File: src/rtl/priority_control_logic_if.sv
// Bus bundle between the CPU-side agent and the priority interrupt controller.
interface priority_control_logic_if #(
   parameter int NUM_IRQ = 8,
   parameter int DATA_W  = 8
);
   localparam int IDX_W = $clog2(NUM_IRQ);

   logic [NUM_IRQ-1:0] irq;
   logic               level_or_edge_triggered_config;
   logic               auto_eoi_config;
   logic [DATA_W-1:0]  vector_base;
   logic               write_mask;
   logic [NUM_IRQ-1:0] mask_data;
   logic               write_eoi;
   logic               eoi_specific;
   logic               eoi_rotate;
   logic [IDX_W-1:0]   eoi_level;
   logic               poll_request;
   logic               interrupt_acknowledge_n;

   logic               interrupt_to_cpu;
   logic               out_control_logic_data;
   logic [DATA_W-1:0]  control_logic_data;
   logic [NUM_IRQ-1:0] interrupt_request;
   logic [NUM_IRQ-1:0] in_service;
   logic [NUM_IRQ-1:0] interrupt_mask;

   modport master (
      output irq, level_or_edge_triggered_config, auto_eoi_config, vector_base,
             write_mask, mask_data, write_eoi, eoi_specific, eoi_rotate, eoi_level,
             poll_request, interrupt_acknowledge_n,
      input  interrupt_to_cpu, out_control_logic_data, control_logic_data,
             interrupt_request, in_service, interrupt_mask
   );

   modport slave (
      input  irq, level_or_edge_triggered_config, auto_eoi_config, vector_base,
             write_mask, mask_data, write_eoi, eoi_specific, eoi_rotate, eoi_level,
             poll_request, interrupt_acknowledge_n,
      output interrupt_to_cpu, out_control_logic_data, control_logic_data,
             interrupt_request, in_service, interrupt_mask
   );
endinterface

File: src/rtl/priority_control_logic.sv
// Priority interrupt controller: IRR/ISR/IMR, rotating fully-nested priority,
// two-pulse INTA vector delivery, poll command and EOI handling.
//
// state  | meaning
// -------+-----------------------------------------------------------
// IDLE   | waiting; INT reflects winner; INTA fall or poll accepted
// ACK1   | first INTA pulse low; winner latched, ISR set
// GAP    | INTA high between the two pulses
// ACK2   | second INTA pulse; vector driven while INTA low
// POLL   | one cycle driving the poll word, then back to IDLE
module priority_control_logic #(
   parameter int NUM_IRQ = 8,
   parameter int DATA_W  = 8
) (
   input logic                    clock,
   input logic                    reset_n,
   priority_control_logic_if.slave bus
);
   localparam int IDX_W = $clog2(NUM_IRQ);

   typedef enum logic [2:0] {
      S_IDLE = 3'd0,
      S_ACK1 = 3'd1,
      S_GAP  = 3'd2,
      S_ACK2 = 3'd3,
      S_POLL = 3'd4
   } state_t;

   state_t             state_q, state_d;
   logic [NUM_IRQ-1:0] irr_q, isr_q, imr_q, irq_prev_q;
   logic [NUM_IRQ-1:0] irr_d, isr_d;
   logic [IDX_W-1:0]   rot_q;
   logic [IDX_W-1:0]   ack_idx_q, ack_idx_d;
   logic               spurious_q, spurious_d;
   logic [DATA_W-1:0]  poll_word_q, poll_word_d;
   logic               inta_prev_q;
   logic               int_q;

   logic               inta, inta_fall, inta_rise;
   logic [NUM_IRQ-1:0] req_vec;
   logic               req_found, isr_found;
   logic [IDX_W-1:0]   req_idx, req_lvl, isr_idx, isr_lvl;
   logic               win_valid;
   logic [NUM_IRQ-1:0] ack_set, auto_clr, eoi_clr;
   logic               eoi_hit;
   logic [IDX_W-1:0]   eoi_idx;
   logic               unused_vector_low;

   // The low vector_base bits are replaced by the index on the bus.
   assign unused_vector_low = ^bus.vector_base[IDX_W-1:0];

   function automatic logic [NUM_IRQ-1:0] onehot(input logic [IDX_W-1:0] i);
      return NUM_IRQ'(1) << i;
   endfunction

   assign inta      = bus.interrupt_acknowledge_n;
   assign inta_fall = inta_prev_q & ~inta;
   assign inta_rise = ~inta_prev_q & inta;
   assign req_vec   = irr_q & ~imr_q;

   // Scan from the current top-priority index downward; level 0 is highest.
   always_comb begin
      logic [IDX_W-1:0] cand;
      req_found = 1'b0;
      req_idx   = '0;
      req_lvl   = '0;
      isr_found = 1'b0;
      isr_idx   = '0;
      isr_lvl   = '0;
      cand      = '0;
      for (int k = 0; k < NUM_IRQ; k++) begin
         cand = IDX_W'(int'(rot_q) + k + 1);
         if (!req_found && req_vec[cand]) begin
            req_found = 1'b1;
            req_idx   = cand;
            req_lvl   = IDX_W'(k);
         end
         if (!isr_found && isr_q[cand]) begin
            isr_found = 1'b1;
            isr_idx   = cand;
            isr_lvl   = IDX_W'(k);
         end
      end
   end

   // Fully nested: a request only wins if strictly above every in-service bit.
   assign win_valid = req_found && (!isr_found || (req_lvl < isr_lvl));

   // EOI decode; a specific EOI on an idle ISR bit does nothing (no rotate either).
   always_comb begin
      eoi_hit = 1'b0;
      eoi_idx = '0;
      if (bus.write_eoi) begin
         if (bus.eoi_specific) begin
            if (isr_q[bus.eoi_level]) begin
               eoi_hit = 1'b1;
               eoi_idx = bus.eoi_level;
            end
         end else if (isr_found) begin
            eoi_hit = 1'b1;
            eoi_idx = isr_idx;
         end
      end
      eoi_clr = eoi_hit ? onehot(eoi_idx) : '0;
   end

   // Next-state and acknowledge/poll side effects.
   always_comb begin
      state_d     = state_q;
      ack_idx_d   = ack_idx_q;
      spurious_d  = spurious_q;
      poll_word_d = poll_word_q;
      ack_set     = '0;
      auto_clr    = '0;
      case (state_q)
         S_IDLE: begin
            if (inta_fall) begin
               state_d = S_ACK1;
               if (win_valid) begin
                  ack_idx_d  = req_idx;
                  spurious_d = 1'b0;
                  ack_set    = onehot(req_idx);
               end else begin
                  ack_idx_d  = '1;
                  spurious_d = 1'b1;
               end
            end else if (bus.poll_request) begin
               state_d     = S_POLL;
               poll_word_d = '0;
               if (win_valid) begin
                  poll_word_d[DATA_W-1]  = 1'b1;
                  poll_word_d[IDX_W-1:0] = req_idx;
                  ack_set                = onehot(req_idx);
               end
            end
         end
         S_ACK1: begin
            if (inta_rise) state_d = S_GAP;
         end
         S_GAP: begin
            if (inta_fall) state_d = S_ACK2;
         end
         S_ACK2: begin
            if (inta_rise) begin
               state_d = S_IDLE;
               if (bus.auto_eoi_config && !spurious_q) auto_clr = onehot(ack_idx_q);
            end
         end
         S_POLL: begin
            state_d = S_IDLE;
         end
         default: begin
            state_d = S_IDLE;
         end
      endcase
   end

   // Set beats clear on both registers when they collide on one bit.
   always_comb begin
      if (bus.level_or_edge_triggered_config) begin
         irr_d = bus.irq;
      end else begin
         irr_d = (irr_q & ~ack_set) | (bus.irq & ~irq_prev_q);
      end
      isr_d = (isr_q & ~(eoi_clr | auto_clr)) | ack_set;
   end

   // State, request/service/mask registers, rotation and edge history.
   always_ff @(posedge clock or negedge reset_n) begin
      if (!reset_n) begin
         state_q     <= S_IDLE;
         irr_q       <= '0;
         isr_q       <= '0;
         imr_q       <= '1;
         irq_prev_q  <= '0;
         rot_q       <= IDX_W'(NUM_IRQ - 1);
         ack_idx_q   <= '0;
         spurious_q  <= 1'b0;
         poll_word_q <= '0;
         inta_prev_q <= 1'b0;
         int_q       <= 1'b0;
      end else begin
         state_q     <= state_d;
         irr_q       <= irr_d;
         isr_q       <= isr_d;
         irq_prev_q  <= bus.irq;
         ack_idx_q   <= ack_idx_d;
         spurious_q  <= spurious_d;
         poll_word_q <= poll_word_d;
         inta_prev_q <= inta;
         int_q       <= (state_q == S_IDLE) && win_valid;
         if (bus.write_mask) imr_q <= bus.mask_data;
         if (eoi_hit && bus.eoi_rotate) rot_q <= eoi_idx;
      end
   end

   // Data bus: vector only while the second INTA pulse is low, poll word in POLL.
   always_comb begin
      bus.out_control_logic_data = 1'b0;
      bus.control_logic_data     = '0;
      if ((state_q == S_ACK2) && !inta) begin
         bus.out_control_logic_data = 1'b1;
         bus.control_logic_data     = {bus.vector_base[DATA_W-1:IDX_W], ack_idx_q};
      end else if (state_q == S_POLL) begin
         bus.out_control_logic_data = 1'b1;
         bus.control_logic_data     = poll_word_q;
      end
   end

   assign bus.interrupt_to_cpu  = int_q;
   assign bus.interrupt_request = irr_q;
   assign bus.in_service        = isr_q;
   assign bus.interrupt_mask    = imr_q;

endmodule
File: src/flat_wrapper.sv
// flat-port wrapper written by rule: the top's interface ports become plain ports
module priority_control_logic_flat 
#(
   parameter int NUM_IRQ = 8,
   parameter int DATA_W  = 8
)
  (clock, reset_n, bus_irq, bus_level_or_edge_triggered_config, bus_auto_eoi_config, bus_vector_base, bus_write_mask, bus_mask_data, bus_write_eoi, bus_eoi_specific, bus_eoi_rotate, bus_eoi_level, bus_poll_request, bus_interrupt_acknowledge_n, bus_interrupt_to_cpu, bus_out_control_logic_data, bus_control_logic_data, bus_interrupt_request, bus_in_service, bus_interrupt_mask);
  priority_control_logic_if #(.NUM_IRQ(NUM_IRQ), .DATA_W(DATA_W)) bus_i ();
  input logic clock;
  input logic reset_n;
  input wire logic [$bits(bus_i.irq)-1:0] bus_irq;
  input wire logic [$bits(bus_i.level_or_edge_triggered_config)-1:0] bus_level_or_edge_triggered_config;
  input wire logic [$bits(bus_i.auto_eoi_config)-1:0] bus_auto_eoi_config;
  input wire logic [$bits(bus_i.vector_base)-1:0] bus_vector_base;
  input wire logic [$bits(bus_i.write_mask)-1:0] bus_write_mask;
  input wire logic [$bits(bus_i.mask_data)-1:0] bus_mask_data;
  input wire logic [$bits(bus_i.write_eoi)-1:0] bus_write_eoi;
  input wire logic [$bits(bus_i.eoi_specific)-1:0] bus_eoi_specific;
  input wire logic [$bits(bus_i.eoi_rotate)-1:0] bus_eoi_rotate;
  input wire logic [$bits(bus_i.eoi_level)-1:0] bus_eoi_level;
  input wire logic [$bits(bus_i.poll_request)-1:0] bus_poll_request;
  input wire logic [$bits(bus_i.interrupt_acknowledge_n)-1:0] bus_interrupt_acknowledge_n;
  output wire logic [$bits(bus_i.interrupt_to_cpu)-1:0] bus_interrupt_to_cpu;
  output wire logic [$bits(bus_i.out_control_logic_data)-1:0] bus_out_control_logic_data;
  output wire logic [$bits(bus_i.control_logic_data)-1:0] bus_control_logic_data;
  output wire logic [$bits(bus_i.interrupt_request)-1:0] bus_interrupt_request;
  output wire logic [$bits(bus_i.in_service)-1:0] bus_in_service;
  output wire logic [$bits(bus_i.interrupt_mask)-1:0] bus_interrupt_mask;
  assign bus_i.irq = bus_irq;
  assign bus_i.level_or_edge_triggered_config = bus_level_or_edge_triggered_config;
  assign bus_i.auto_eoi_config = bus_auto_eoi_config;
  assign bus_i.vector_base = bus_vector_base;
  assign bus_i.write_mask = bus_write_mask;
  assign bus_i.mask_data = bus_mask_data;
  assign bus_i.write_eoi = bus_write_eoi;
  assign bus_i.eoi_specific = bus_eoi_specific;
  assign bus_i.eoi_rotate = bus_eoi_rotate;
  assign bus_i.eoi_level = bus_eoi_level;
  assign bus_i.poll_request = bus_poll_request;
  assign bus_i.interrupt_acknowledge_n = bus_interrupt_acknowledge_n;
  assign bus_interrupt_to_cpu = bus_i.interrupt_to_cpu;
  assign bus_out_control_logic_data = bus_i.out_control_logic_data;
  assign bus_control_logic_data = bus_i.control_logic_data;
  assign bus_interrupt_request = bus_i.interrupt_request;
  assign bus_in_service = bus_i.in_service;
  assign bus_interrupt_mask = bus_i.interrupt_mask;
  priority_control_logic #(.NUM_IRQ(NUM_IRQ), .DATA_W(DATA_W)) u_core (.clock(clock), .reset_n(reset_n), .bus(bus_i));
endmodule
File: config.mk
export PLATFORM = ihp-sg13g2
export DESIGN_NAME = priority_control_logic_flat
export DESIGN_NICKNAME = d
export VERILOG_FILES = /design/src/rtl/priority_control_logic_if.sv /design/src/rtl/priority_control_logic.sv /design/src/flat_wrapper.sv
export SDC_FILE = /design/constraint.sdc
export NUM_CORES = 1
export LEC_CHECK = 0
export BUFFER_PORTS_ARGS = -buffer_cell sg13g2_buf_4
export CORE_MARGIN = 17
export CORE_UTILIZATION = 43
export CTS_CLUSTER_DIAMETER = 40
export DETAILED_ROUTE_END_ITERATION = 6
export PLACE_DENSITY_LB_ADDON = 0.12
export SLEW_MARGIN = 20
export SYNTH_ARGS = -nofsm -noshare
export SYNTH_HDL_FRONTEND = slang
export SYNTH_SLANG_ARGS = --single-unit
export TNS_END_PERCENT = 10
File: constraint.sdc
create_clock -name clock -period 1.8 [get_ports clock]
set_input_delay 0.18 -clock clock [delete_from_list [all_inputs] [get_ports clock]]
set_output_delay 0.18 -clock clock [all_outputs]
set_load 0.05 [all_outputs]
* Word level (Yosys, flattened, before mapping) *
Cells that the tools add are included.

storage, ports and cells
  register bits = 48
  logic and storage cells = 214
  output and inout bits = 34

operators by class
  add/subtract/negate cells = 14
  bitwise gates (word level) = 16
  reduce and logical (&&, ||, !) cells = 41
  mux-type cells = 111
  order comparisons = 10
  shift-type cells = 3
  eq/ne operators = 8

operators with widths
  kind                 count
  $mux 3               35
  $mux 8               11
  $bmux 1 s3           17
  $mux 1               43
  $lt 3x4->1 const B   9
  $and 8x8->8          4
  $not 8->8            4
  $add 3x2->3 const B  9
  $or 8x8->8           3
  $shl 1x3->8 const A  3
  $logic_and 1x1->1    19
  $logic_not 1->1      17
  $add 3x3->3 const B  4
  $pmux 3 s4           1
  $mux 2               4
  $eq 3x2->1 const B   2
  $ne 2x1->1 const B   3
  $reduce_and 4->1     1
  $add 3x1->3 const B  1
  $eq 3x1->1 const B   1
  $eq 3x3->1 const B   1
  $logic_not 3->1      1
  $lt 3x3->1           1
  $ne 3x2->1 const B   1
  other kinds (5)      8

* Depth between registers and ports, before layout *
Gate-level depths: netlist of the first run.

  word-level depth = 37
  depth in mapped cells = 14
  gate-level depth less buffers = 9

* Least setup slack after synthesis of the first run *
OpenSTA, ideal clock, no wires.

  path type = flip-flop to flip-flop
  from = register u_core.irr_q[7], in the netlist u_core.bus.interrupt_request[7]
  to = register u_core.irr_q[2], in the netlist u_core.bus.interrupt_request[2]
  slack = -0.219 ns
  cell stages (with the launch flop) = 12
  data required time = 1.681 ns
  setup time = 0.119 ns
  path buffers = 2
  arrival = 1.900 ns
  path through = dfrbpq_1 -> and2_1 -> mux2_1 -> buf_1 -> mux4_1 -> a221oi_1 -> o21ai_1 -> a221oi_1 -> a221oi_1 -> buf_4 -> or4_1 -> a21o_1

on the way
  cells in the longest elaborated chain, start to end = 36
  elaborated cells between the ends (all ways) = 66

RTL lines
  element                       line                           text
  start: declaration            priority_control_logic.sv:30   logic [NUM_IRQ-1:0] irr_q, isr_q, imr_q, irq_prev_q;
  start signal: assignment      priority_control_logic.sv:184  irr_q <= irr_d;
  $and 8x8->8 (*)               priority_control_logic.sv:59   assign req_vec = irr_q & ~imr_q;
  $bmux 1 s3                    priority_control_logic.sv:73   if (!req_found && req_vec[cand]) begin
  $mux 1 (not written as such)  priority_control_logic.sv:73
  $mux 1                        priority_control_logic.sv:73
  $logic_not 1->1               priority_control_logic.sv:73
  $logic_and 1x1->1             priority_control_logic.sv:73
  $mux 1                        priority_control_logic.sv:73
  $logic_not 1->1               priority_control_logic.sv:73
  [... 21 more ...]             --
  $mux 8                        priority_control_logic.sv:127  end else if (bus.poll_request) begin
  $mux 8 (*)                    priority_control_logic.sv:117  if (inta_fall) begin
  $mux 8 (*)                    priority_control_logic.sv:115  case (state_q)
  $not 8->8 (*)                 priority_control_logic.sv:163  irr_d = (irr_q & ~ack_set) | (bus.irq & ~irq_prev_q);
  $and 8x8->8 (*)               priority_control_logic.sv:163
  $or 8x8->8 (*)                priority_control_logic.sv:163
  $mux 8 (*)                    priority_control_logic.sv:160  if (bus.level_or_edge_triggered_config) begin
  via u_core.irr_d[2]           priority_control_logic.sv:31   logic [NUM_IRQ-1:0] irr_d, isr_d;

The timed path passes the listed nets; every way through them passes the cells marked *. The select of a mux whose other input is x is not followed.
A chain may end at the register's enable or synchronous reset.

* Worst setup path in the final report of the first run *
  from = register u_core.rot_q[0]
  to = register u_core.irr_q[2], in the netlist u_core.bus.interrupt_request[2]

on the way
  cells in the longest elaborated chain, start to end = 36
  elaborated cells between the ends (all ways) = 125

RTL lines
  element                                               line                                                          text
  start: declaration                                    priority_control_logic.sv:32                                  logic [IDX_W-1:0] rot_q;
  start signal: assignment                              priority_control_logic.sv:176                                 rot_q <= IDX_W'(NUM_IRQ - 1);
  start signal: assignment                              priority_control_logic.sv:193                                 if (eoi_hit && bus.eoi_rotate) rot_q <= eoi_idx;
  branches (longest 28 deep; another with $add 3x1->3)  --
  $mux 8 (*)                                            priority_control_logic.sv:119, priority_control_logic.sv:130
  $mux 8                                                priority_control_logic.sv:127
  $mux 8 (*)                                            priority_control_logic.sv:117
  $mux 8 (*)                                            priority_control_logic.sv:115
  $not 8->8 (*)                                         priority_control_logic.sv:163
  $and 8x8->8 (*)                                       priority_control_logic.sv:163
  $or 8x8->8 (*)                                        priority_control_logic.sv:163
  $mux 8 (*)                                            priority_control_logic.sv:160
  via u_core.irr_d[2]                                   priority_control_logic.sv:31

Mark *: on every way through the listed nets, which the timed path passes. The select of a mux whose other input is x is not followed.

==> run_results.csv, run 1 <==
group,metric,value,unit
die,ioPinCount,71,
power,switchingPower,0.004018,W
power,swShare,0.4284,
synthesis,ys_warn_count,1,
global_routing,antenna_found_initial,0,
final_layout,fillers,1017,
synthesis,yosys.area.top_type,"dfrbpq_1",
timing,finClkSkew,7.444,ps
power,power.leakage,505.1,nW
timing,period_minus_slack,2209,ps
synthesis,syn_inst,547,
synthesis,yosys-top-cells-count,"dfrbpq_1, o21ai_1, nand2_1",
clocking,clock_path_buffers,2,
timing,relSlewSlack,0.8286,
critical_path,arrival,2330,ps
global_routing,grt_pass1_vias,5028,
die,die_h,171.7,um
route,drt_wl_total,21470,um
power,comb_power_share,0.745,
synthesis,synthTopCellsByArea,"dfrbpq_1, mux4_1, mux2_1",
clocking,clock_latency,240,ps
timing,fmax,452.7,MHz
min_path,hold_end,"u_core.irq_prev_q[0]",
route,drc,0,
final_layout,drive_gt1_frac,0.1871,
synthesis,synth.ff_latch_count,48,
placed_design,placed_area,10540,sq um
critical_path,r2r_start,"u_core.rot_q[0]",
timing,drv_fanout,0,
route,vias,5079,
synthesis,syn-cell-area,8156,sq um
critical_path,reg2reg_depth,12,
global_routing,grt_pass1_wl,33540,um
die,dieArea,29490,sq um
synthesis,yosysSeqAreaShare,0.2883,
timing,setup_violations,28,
timing,hold_viol,0,
power,vdd_ir_drop_max,31.51,mV
final_layout,num_antenna_cells,0,
status,violations,"setup timing",
route,viasPerCell,6.054,
min_path,whs_path_depth,1,
route,wl_per_cell,25.59,um
power,pwr-share-seq,0.204,
synthesis,netlist.area_leader.share,0.2883,
clocking,h-tree-depth,3,
critical_path,critPathKind,"flop to flop",
synthesis,avgSynthCellArea,14.91,sq um
min_path,hp-start,"bus_irq[0]",
placed_design,place_congestion,0.5555,
critical_path,crit_chain,"buf_8 -> mux2_2 -> mux4_1 -> buf_1 -> buf_1 -> nand2b_1 -> a21o_1 -> a221oi_1 -> a221oi_1 -> buf_1 -> or4_1 -> a21o_1",
clocking,cts_buffers,9,
clocking,holdBufCountCts,0,
synthesis,mappedNetlistNets,584,
placed_design,numPortBuffers,67,
global_routing,grt.total_usage,0.09955,
timing,finalCritPeriodShare,1.227,
synthesis,synthDistinctLibCells,36,
timing,slew_violations,0,
clocking,cts_tree,"done",
die,coreArea,18160,sq um
power,p_clk_frac,0.051,
critical_path,cp_max_fo,6,
clocking,clock_sinks,48,
placed_design,dp.final_hpwl,17690,um
global_routing,grt_max_degree,9,
synthesis,synth_ff_type,"dfrbpq_1",
power,internal_power,0.005360,W
critical_path,crit_required,1920,ps
critical_path,cp_common_cell,"buf_1",
critical_path,cp_slowest_stage_delay,280,ps
job,cap_violations,0,
timing,grt_setup_unrepaired,"yes",
power,p_per_area,843.0,nW/um^2
final_layout,nets,871,
critical_path,crit_path_start_kind,"flop",
die,die_x,171.7,um
timing,holdWs,32.48,ps
final_layout,syn_to_final_growth,36.42,%
global_routing,grt-ovfl-total,0,
critical_path,r2r_end,"u_core.bus.interrupt_request[2]",
die,rows,35,
clocking,clk_pin_slew,50,ps
timing,worstMarginPinSlew,429.8,ps
critical_path,cp_slowest_cell,"or4_1",
min_path,holdCritPathClass,"primary input to flop",
route,dr.first_iter.drc_count,323,
timing,fin_tns_setup,-8937,ps
critical_path,r2r_setup_slack,-410,ps
timing,finalWorstSetupSlack,-408.8,ps
clocking,root_buffer,"buf_4",
die,initial_utilization,0.4491,
die,tap_cells,0,
route,drtAntennaViolNets,0,
placed_design,dp_slack,-474.0,ps
critical_path,worstSetupEndpointType,"flop",
status,outcome,"finished, violations left",
route,first_pass_iters,5,
final_layout,final_area,11130,sq um
[kinds of logic after synthesis]
group	Yosys count	synth area share
compound gates	124	0.1566
xor+xnor	5	0.008899
buf+inv	81	0.08076
flops	48	0.2883
mux	59	0.2051
simple gates	230	0.2603
[per-layer routing]
| layer | vias to the layer above | GRT usage | wire, um |
|---|---|---|---|
| Metal1 | 2612 | - | - |
| Metal2 | 2284 | 0.2598 | 11350 |
| Metal3 | 183 | 0.1505 | 9016 |
| Metal4 | 0 | 0 | 1103 |
| Metal5 | - | 0 | 0 |
[layout by cell type, fill, tap and decap left out, types with 11 or more instances in the layout]
master and count:
a21o_1 12, a21oi_1 33, a221oi_1 15, a22oi_1 11
and2_1 27, buf_1 222, buf_2 24, buf_4 80
dfrbpq_1 40, inv_1 33, mux2_1 23, mux4_1 30
nand2_1 45, nand2b_1 29, nand3_1 12, nor2_1 41
o21ai_1 48
[worst max-delay path, delay by kind of cell (launching register included)]
kind | cells | cell delay, ps
buf+inv | 4 | 380
mux | 2 | 410
flops | 1 | 260
compound gates | 4 | 670
simple gates | 2 | 360
[power groups by stage]
stage	Clock [W]	Sequential [W]	Combinational [W]
2_1_floorplan	0	0.00196	0.00391
3_3_place_gp	0	0.00191	0.00621
3_5_place_dp	0	0.00191	0.00635
4_1_cts	0.000484	0.00191	0.00671
5_1_grt	0.000529	0.00194	0.00756
6_report	0.000478	0.00191	0.00699
[worst max path at each step]
| stage | from | end | slack [ps] | depth (start not counted) |
|---|---|---|---|---|
| after floorplan | u_core.rot_q[0] | u_core.bus.interrupt_request[2] | -160 | 12 |
| after global placement | u_core.rot_q[0] | u_core.bus.in_service[6] | -350 | 11 |
| after detailed placement | u_core.rot_q[0] | u_core.bus.interrupt_request[6] | -470 | 11 |
| after CTS | u_core.rot_q[0] | u_core.bus.interrupt_request[0] | -310 | 11 |
| after global routing | u_core.rot_q[0] | u_core.bus.interrupt_request[4] | -500 | 13 |
| final | u_core.rot_q[0] | u_core.bus.interrupt_request[2] | -410 | 12 |
[final cells by class]
cell class	instances	area (sq um)	share of cell area
repair buffers	322	3135	0.2818
inverters	35	208.7	0.01875
flip-flops and latches	48	2366	0.2127
multi-input cells	418	5235	0.4705
clock buffers	16	181.4	0.01631
[metrics by stage]
stage	power, W	util	cells
floorplan	0.005870	-	547
global placement	0.008116	0.5804	798
detailed placement	0.008266	0.5804	798
CTS	0.009099	0.6045	834
global route	0.01003	0.6126	839
finish	0.009379	0.6126	839
[flip-flops by register name (all words and copies together) (netlist names)]
register	cells
u_core.ack_idx_q	3
u_core.poll_word_q	4
u_core.bus.interrupt_mask	8
u_core.bus.interrupt_to_cpu	1
u_core.spurious_q	1
u_core.inta_prev_q	1
u_core.bus.interrupt_request	8
u_core.state_q	3
u_core.rot_q	3
u_core.bus.in_service	8
u_core.irq_prev_q	8
[timing repair]
action,CTS,global route
pin swaps,21,19
resized for setup,26,15
setup endpoints to repair,28,28
setup buffers,20,10
gates cloned,0,0
No activity file was read; power rests on OpenSTA's default activity.
==> inputs of run 2 (changes only) <==
- BUFFER_PORTS_ARGS: -buffer_cell sg13g2_buf_4 -> unset
- DONT_BUFFER_PORTS: unset -> 1
==> run 2 against run 1 <==
Net effect:
- the flow still finishes with violations (setup timing)
- clock skew grew 1.0 ps
- global-route usage decreased by 0.28 points
- setup slack improved by 45 ps
- register-to-register slack better by 50 ps
- sequential power hardly changed
- combinational power is 4.0% higher
- clock-buffer cell count stayed put
- largest cell class unchanged
==> run_results.csv, run 2 (synthesis results as in run 1) <==
group,metric,value,unit
status,outcome,"finished, violations left",
status,violations,"setup timing",
placed_design,numPortBuffers,0,
global_routing,antenna_found_initial,0,
die,die_h,171.7,um
critical_path,crit_family,"buffers and inverters",
timing,fin_tns_setup,-8374,ps
critical_path,worstSetupEndpointType,"flop",
clocking,clock_sinks,48,
timing,drv_fanout,0,
critical_path,critPathKind,"flop to flop",
die,coreArea,18160,sq um
critical_path,cp_slowest_stage_delay,250,ps
critical_path,r2r_setup_slack,-360,ps
critical_path,crit_path_start_kind,"flop",
die,dieArea,29490,sq um
critical_path,cp_max_fo,5,
die,ioPinCount,71,
power,p_total,0.009652,W
final_layout,final_cells,795,
route,viasPerCell,6.197,
die,tap_cells,0,
placed_design,dp.final_hpwl,16860,um
critical_path,cp_slowest_cell,"dfrbpq_2",
route,dr.first_iter.drc_count,304,
critical_path,cp_num_buf_inv,5,
critical_path,r2r_start,"u_core.rot_q[0]",
route,drc,0,
final_layout,num_antenna_cells,0,
final_layout,drive_gt1_frac,0.1421,
min_path,holdCritPathClass,"primary input to flop",
critical_path,crit_path_end,"u_core.bus.in_service[1]",
clocking,cts_tree,"done",
clocking,h-tree-depth,3,
route,first_pass_iters,4,
die,rows,35,
critical_path,cp.depth,14,
die,die_x,171.7,um
clocking,clk_pin_slew,50,ps
critical_path,crit_chain,"buf_8 -> nor2_2 -> buf_2 -> xnor2_1 -> buf_2 -> mux2_2 -> nor2_2 -> o21ai_1 -> a221oi_1 -> buf_2 -> nand2b_1 -> buf_1 -> nor4_2 -> nand2b_1",
timing,period_minus_slack,2164,ps
route,drtAntennaViolNets,0,
final_layout,syn_to_final_growth,28.74,%
timing,slew_violations,0,
timing,fmax,462.2,MHz
clocking,cts_buffers,9,
timing,grt_setup_unrepaired,"yes",
clocking,clock_latency,230,ps
placed_design,placedCellCount,731,
route,drt_wl_total,21160,um
timing,finClkSkew,8.455,ps
timing,finalCritPeriodShare,1.202,
critical_path,arrival,2270,ps
power,p_per_area,919.3,nW/um^2
timing,finalWorstSetupSlack,-363.6,ps
critical_path,r2r_end,"u_core.bus.in_service[1]",
power,power.leakage,535.2,nW
global_routing,grt.total_usage,0.09675,
final_layout,mostFrequentLayoutCells,"buf_1, o21ai_1, nand2_1, buf_2, dfrbpq_1",
final_layout,fin_util,0.5781,
job,cap_violations,0,
global_routing,grt-ovfl-total,0,
timing,worstMarginPinSlew,361.3,ps
route,wl_per_cell,26.62,um
final_layout,nets,827,
clocking,root_buffer,"buf_4",
die,initial_utilization,0.4491,
route,vias,4927,
global_routing,grt_max_degree,49,
critical_path,crit_required,1910,ps
clocking,clock_path_buffers,2,
timing,relSlewSlack,0.8559,
critical_path,cp_common_cell,"buf_2",
placed_design,place_congestion,0.5576,
timing,hold_viol,0,
power,vdd_ir_drop_max,12.88,mV
critical_path,crit_path_start,"u_core.rot_q[0]",
critical_path,reg2reg_depth,14,
timing,setup_violations,28,
final_layout,mostFrequentLayoutCell,"buf_1",
global_routing,grt_pass1_vias,4935,
global_routing,grt_pass1_wl,32880,um
## run 2: cell types whose count changed in the layout (fill, tap and decap cells not counted), sizes merged
cell,previous run,this run
buf,338,282
dlygate4sd3,0,12
## run 2: metrics by stage
stage / setup WS [ps] / hold slack [ps] / cell area (sq um)
final: -363.6 / 23.71 / 10500
after global routing: -473.6 / 1.431 / 10500
after CTS: -292.1 / 7.521 / 10270
after detailed placement: -406.0 / 212.7 / 9562
after global placement: -362.1 / 212.7 / 9562
after floorplan: -155.2 / 212.2 / 8172
## run 2: metal layers
layer   vias to the layer above  track usage  routed length (um)
Metal4                        0     0.001231                 724
Metal2                     2281       0.2541               11580
Metal3                      129       0.1441                8861
Metal1                     2517            -                   -
Metal5                        -            0                   0
## run 2: worst min path at each step
stage                     cells after the start                      endpoint  slack, ps                        start
after floorplan                               0            u_core.inta_prev_q        210  bus_interrupt_acknowledge_n
after global placement                        0          u_core.irq_prev_q[3]        210                   bus_irq[3]
after detailed placement                      0          u_core.irq_prev_q[6]        210                   bus_irq[6]
after CTS                                     1  u_core.bus.interrupt_mask[2]          8             bus_mask_data[2]
after global routing                          1  u_core.bus.interrupt_mask[7]          1             bus_mask_data[7]
final                                         1  u_core.bus.interrupt_mask[2]         20               bus_write_mask
## run 2: what timing repair did
item,4_1_cts,5_1_grt
gates resized for setup,30,20
hold endpoints to repair,9,3
setup endpoints to repair,28,28
setup buffers,27,11
pin swaps,24,22
hold buffers,9,3
## run 2: where the power goes
group,total (W),switching [W],internal [W]
logic,0.00727,0.00363,0.00363
registers,0.00191,0.000184,0.00173
clock network,0.000469,0.000241,0.000228
total,0.00965,0.00406,0.00559
## run 2: area by class of cell
| type | instances | area (sq um) |
|---|---|---|
| flip-flops and latches | 48 | 2362 |
| clock buffers | 16 | 181.4 |
| multi-input cells | 418 | 5282 |
| fillers | 1032 | 7662 |
| repair buffers | 278 | 2468 |
| inverters | 35 | 206.8 |
## run 2: worst reg2reg max path, stage by stage (launching register included)
cell and delay [ps]:
dfrbpq_2 250, buf_8 100, nor2_2 80, buf_2 100
xnor2_1 160, buf_2 140, mux2_2 220, nor2_2 130
o21ai_1 70, a221oi_1 220, buf_2 150, nand2b_1 90
buf_1 90, nor4_2 140, nand2b_1 110
==> inputs of run 3 (changes only) <==
- CAP_MARGIN: unset -> 20
- MAX_ROUTING_LAYER: unset -> Metal4
- clock period: 1.8 -> 2.4 ns (I/O delays scaled with it)
==> run 3 against run 2 <==
Net effect:
- the run now ends clean
- sequential share of layout area grew 4.7 points
- sequential power decreased by 25%
- first-iteration DRC count is 23% lower
- clock skew down 0.90 ps
- largest cell class unchanged
- largest power group unchanged
- highest routed layer unchanged
==> run_results.csv, run 3 (synthesis results as in run 1) <==
group,metric,value,unit
die,tap_cells,0,
clocking,root_buffer,"buf_4",
placed_design,numPortBuffers,0,
timing,grt_setup_unrepaired,"no",
min_path,holdCritPathClass,"primary input to flop",
final_layout,mostFrequentLayoutCell,"buf_1",
timing,worstMarginPinSlew,409.2,ps
die,coreArea,18160,sq um
die,rows,35,
timing,setup_violations,0,
final_layout,fillers,1113,
timing,period_minus_slack,2227,ps
global_routing,busiest_layer,"Metal2",
clocking,clk_pin_slew,50,ps
route,dr.first_iter.drc_count,235,
timing,finalCritPeriodShare,0.9279,
critical_path,crit_path_start,"u_core.rot_q[0]",
clocking,clock_sinks,48,
final_layout,drive_gt1_frac,0.07225,
route,drc,0,
die,die_h,171.7,um
clocking,clock_latency,230,ps
status,outcome,"complete, no violations",
global_routing,grt_pass1_wl,28920,um
placed_design,place_congestion,0.7070,
critical_path,crit_required,2510,ps
timing,hold_viol,0,
timing,relSlewSlack,0.8368,
critical_path,cp_max_fo,8,
route,vias,4213,
critical_path,crit_path_start_kind,"flop",
timing,drv_fanout,0,
route,viasPerCell,6.918,
power,p_per_area,675.5,nW/um^2
clocking,h-tree-depth,3,
global_routing,metal4_usage,0,
die,initial_utilization,0.4491,
final_layout,num_antenna_cells,0,
job,cap_violations,0,
die,die_x,171.7,um
global_routing,grt_pass1_vias,4348,
power,vdd_ir_drop_max,10.23,mV
critical_path,r2r_start,"u_core.rot_q[0]",
global_routing,grt_util_metal2,0.2181,
global_routing,antenna_found_initial,0,
global_routing,grt_max_degree,49,
final_layout,syn_to_final_growth,6.140,%
critical_path,arrival,2330,ps
route,wl_per_cell,29.96,um
final_layout,mostFrequentLayoutCells,"buf_1, o21ai_1, dfrbpq_1, nand2_1, nor2_1",
global_routing,grt-ovfl-total,0,
timing,fmax,449.0,MHz
route,drtAntennaViolNets,0,
timing,slew_violations,0,
final_layout,nets,648,
min_path,hp-start,"bus_irq[3]",
clocking,cts_buffers,9,
timing,holdWs,36.70,ps
timing,fin_tns_setup,0,ps
clocking,clock_path_buffers,2,
global_routing,metal3_usage,0.1329,
critical_path,critPathKind,"flop to flop",
die,ioPinCount,71,
placed_design,dp.final_hpwl,14940,um
clocking,cts_tree,"done",
timing,finClkSkew,7.553,ps
power,power.leakage,626.7,nW
critical_path,worstSetupEndpointType,"flop",
route,first_pass_iters,4,
route,drt_wl_total,18240,um
die,dieArea,29490,sq um
global_routing,grt.total_usage,0.1184,
[run 3: cell type report]
cell class,instances,area [sq um],share of cell area
clock buffer,9,130.6,0.01509
inverter,35,197.8,0.02285
multi-input combinational,418,5157,0.5957
sequential,48,2353,0.2719
timing repair buffer,99,818.3,0.09453
[run 3: path summary, 6_finish.rpt]
check	endpoint	depth (start not counted)	slack, ps
worst max-delay path	u_core.bus.in_service[1]	13	170
worst min-delay path	u_core.irq_prev_q[3]	0	40
worst max register to register	u_core.bus.in_service[1]	13	170
worst min register to register	u_core.poll_word_q[2]	2	290
max in group asynchronous	u_core.bus.interrupt_mask[2]	0	2250
min in group asynchronous	u_core.bus.in_service[0]	0	110
[run 3: layer usage]
layer	vias up	wire, um
Metal1	2159	-
Metal2	1957	9716
Metal3	97	8023
Metal4	0	504
Metal5	-	0
[run 3: report_power, final]
part	switching [W]	internal (W)
sequential	0.000147	0.00129
combinational	0.00225	0.00184
clock	0.000171	0.000138
[run 3: worst max-delay path, cell delays in order, from the launching register on]
cell	delay (ps)
dfrbpq_2	250
buf_1	170
nor2b_1	220
a22oi_1	190
nand3_1	80
a21o_1	140
a221oi_1	90
a221oi_1	220
a221oi_1	130
buf_2	120
buf_4	110
nor4_2	200
buf_2	120
nand2b_1	60
[run 3: repair_timing]
action                                 4_1_cts  5_1_grt
setup endpoints to repair                    0       21
endpoints found under the hold margin        0        1
hold buffers                                 0        1
gates resized for setup                      0        3
setup buffers                                0        2
[run 3: stage by stage]
stage	area [sq um]	power [W]	utilization	instances	setup slack (ps)
finish	8657	0.005848	0.4766	609	173.0
global route	8657	0.006277	0.4766	609	24.67
CTS	8609	0.005773	0.4740	606	75.72
detailed placement	8479	0.005450	0.4668	597	85.42
global placement	8479	0.005399	0.4668	597	109.4
floorplan	8156	0.004391	-	547	381.2
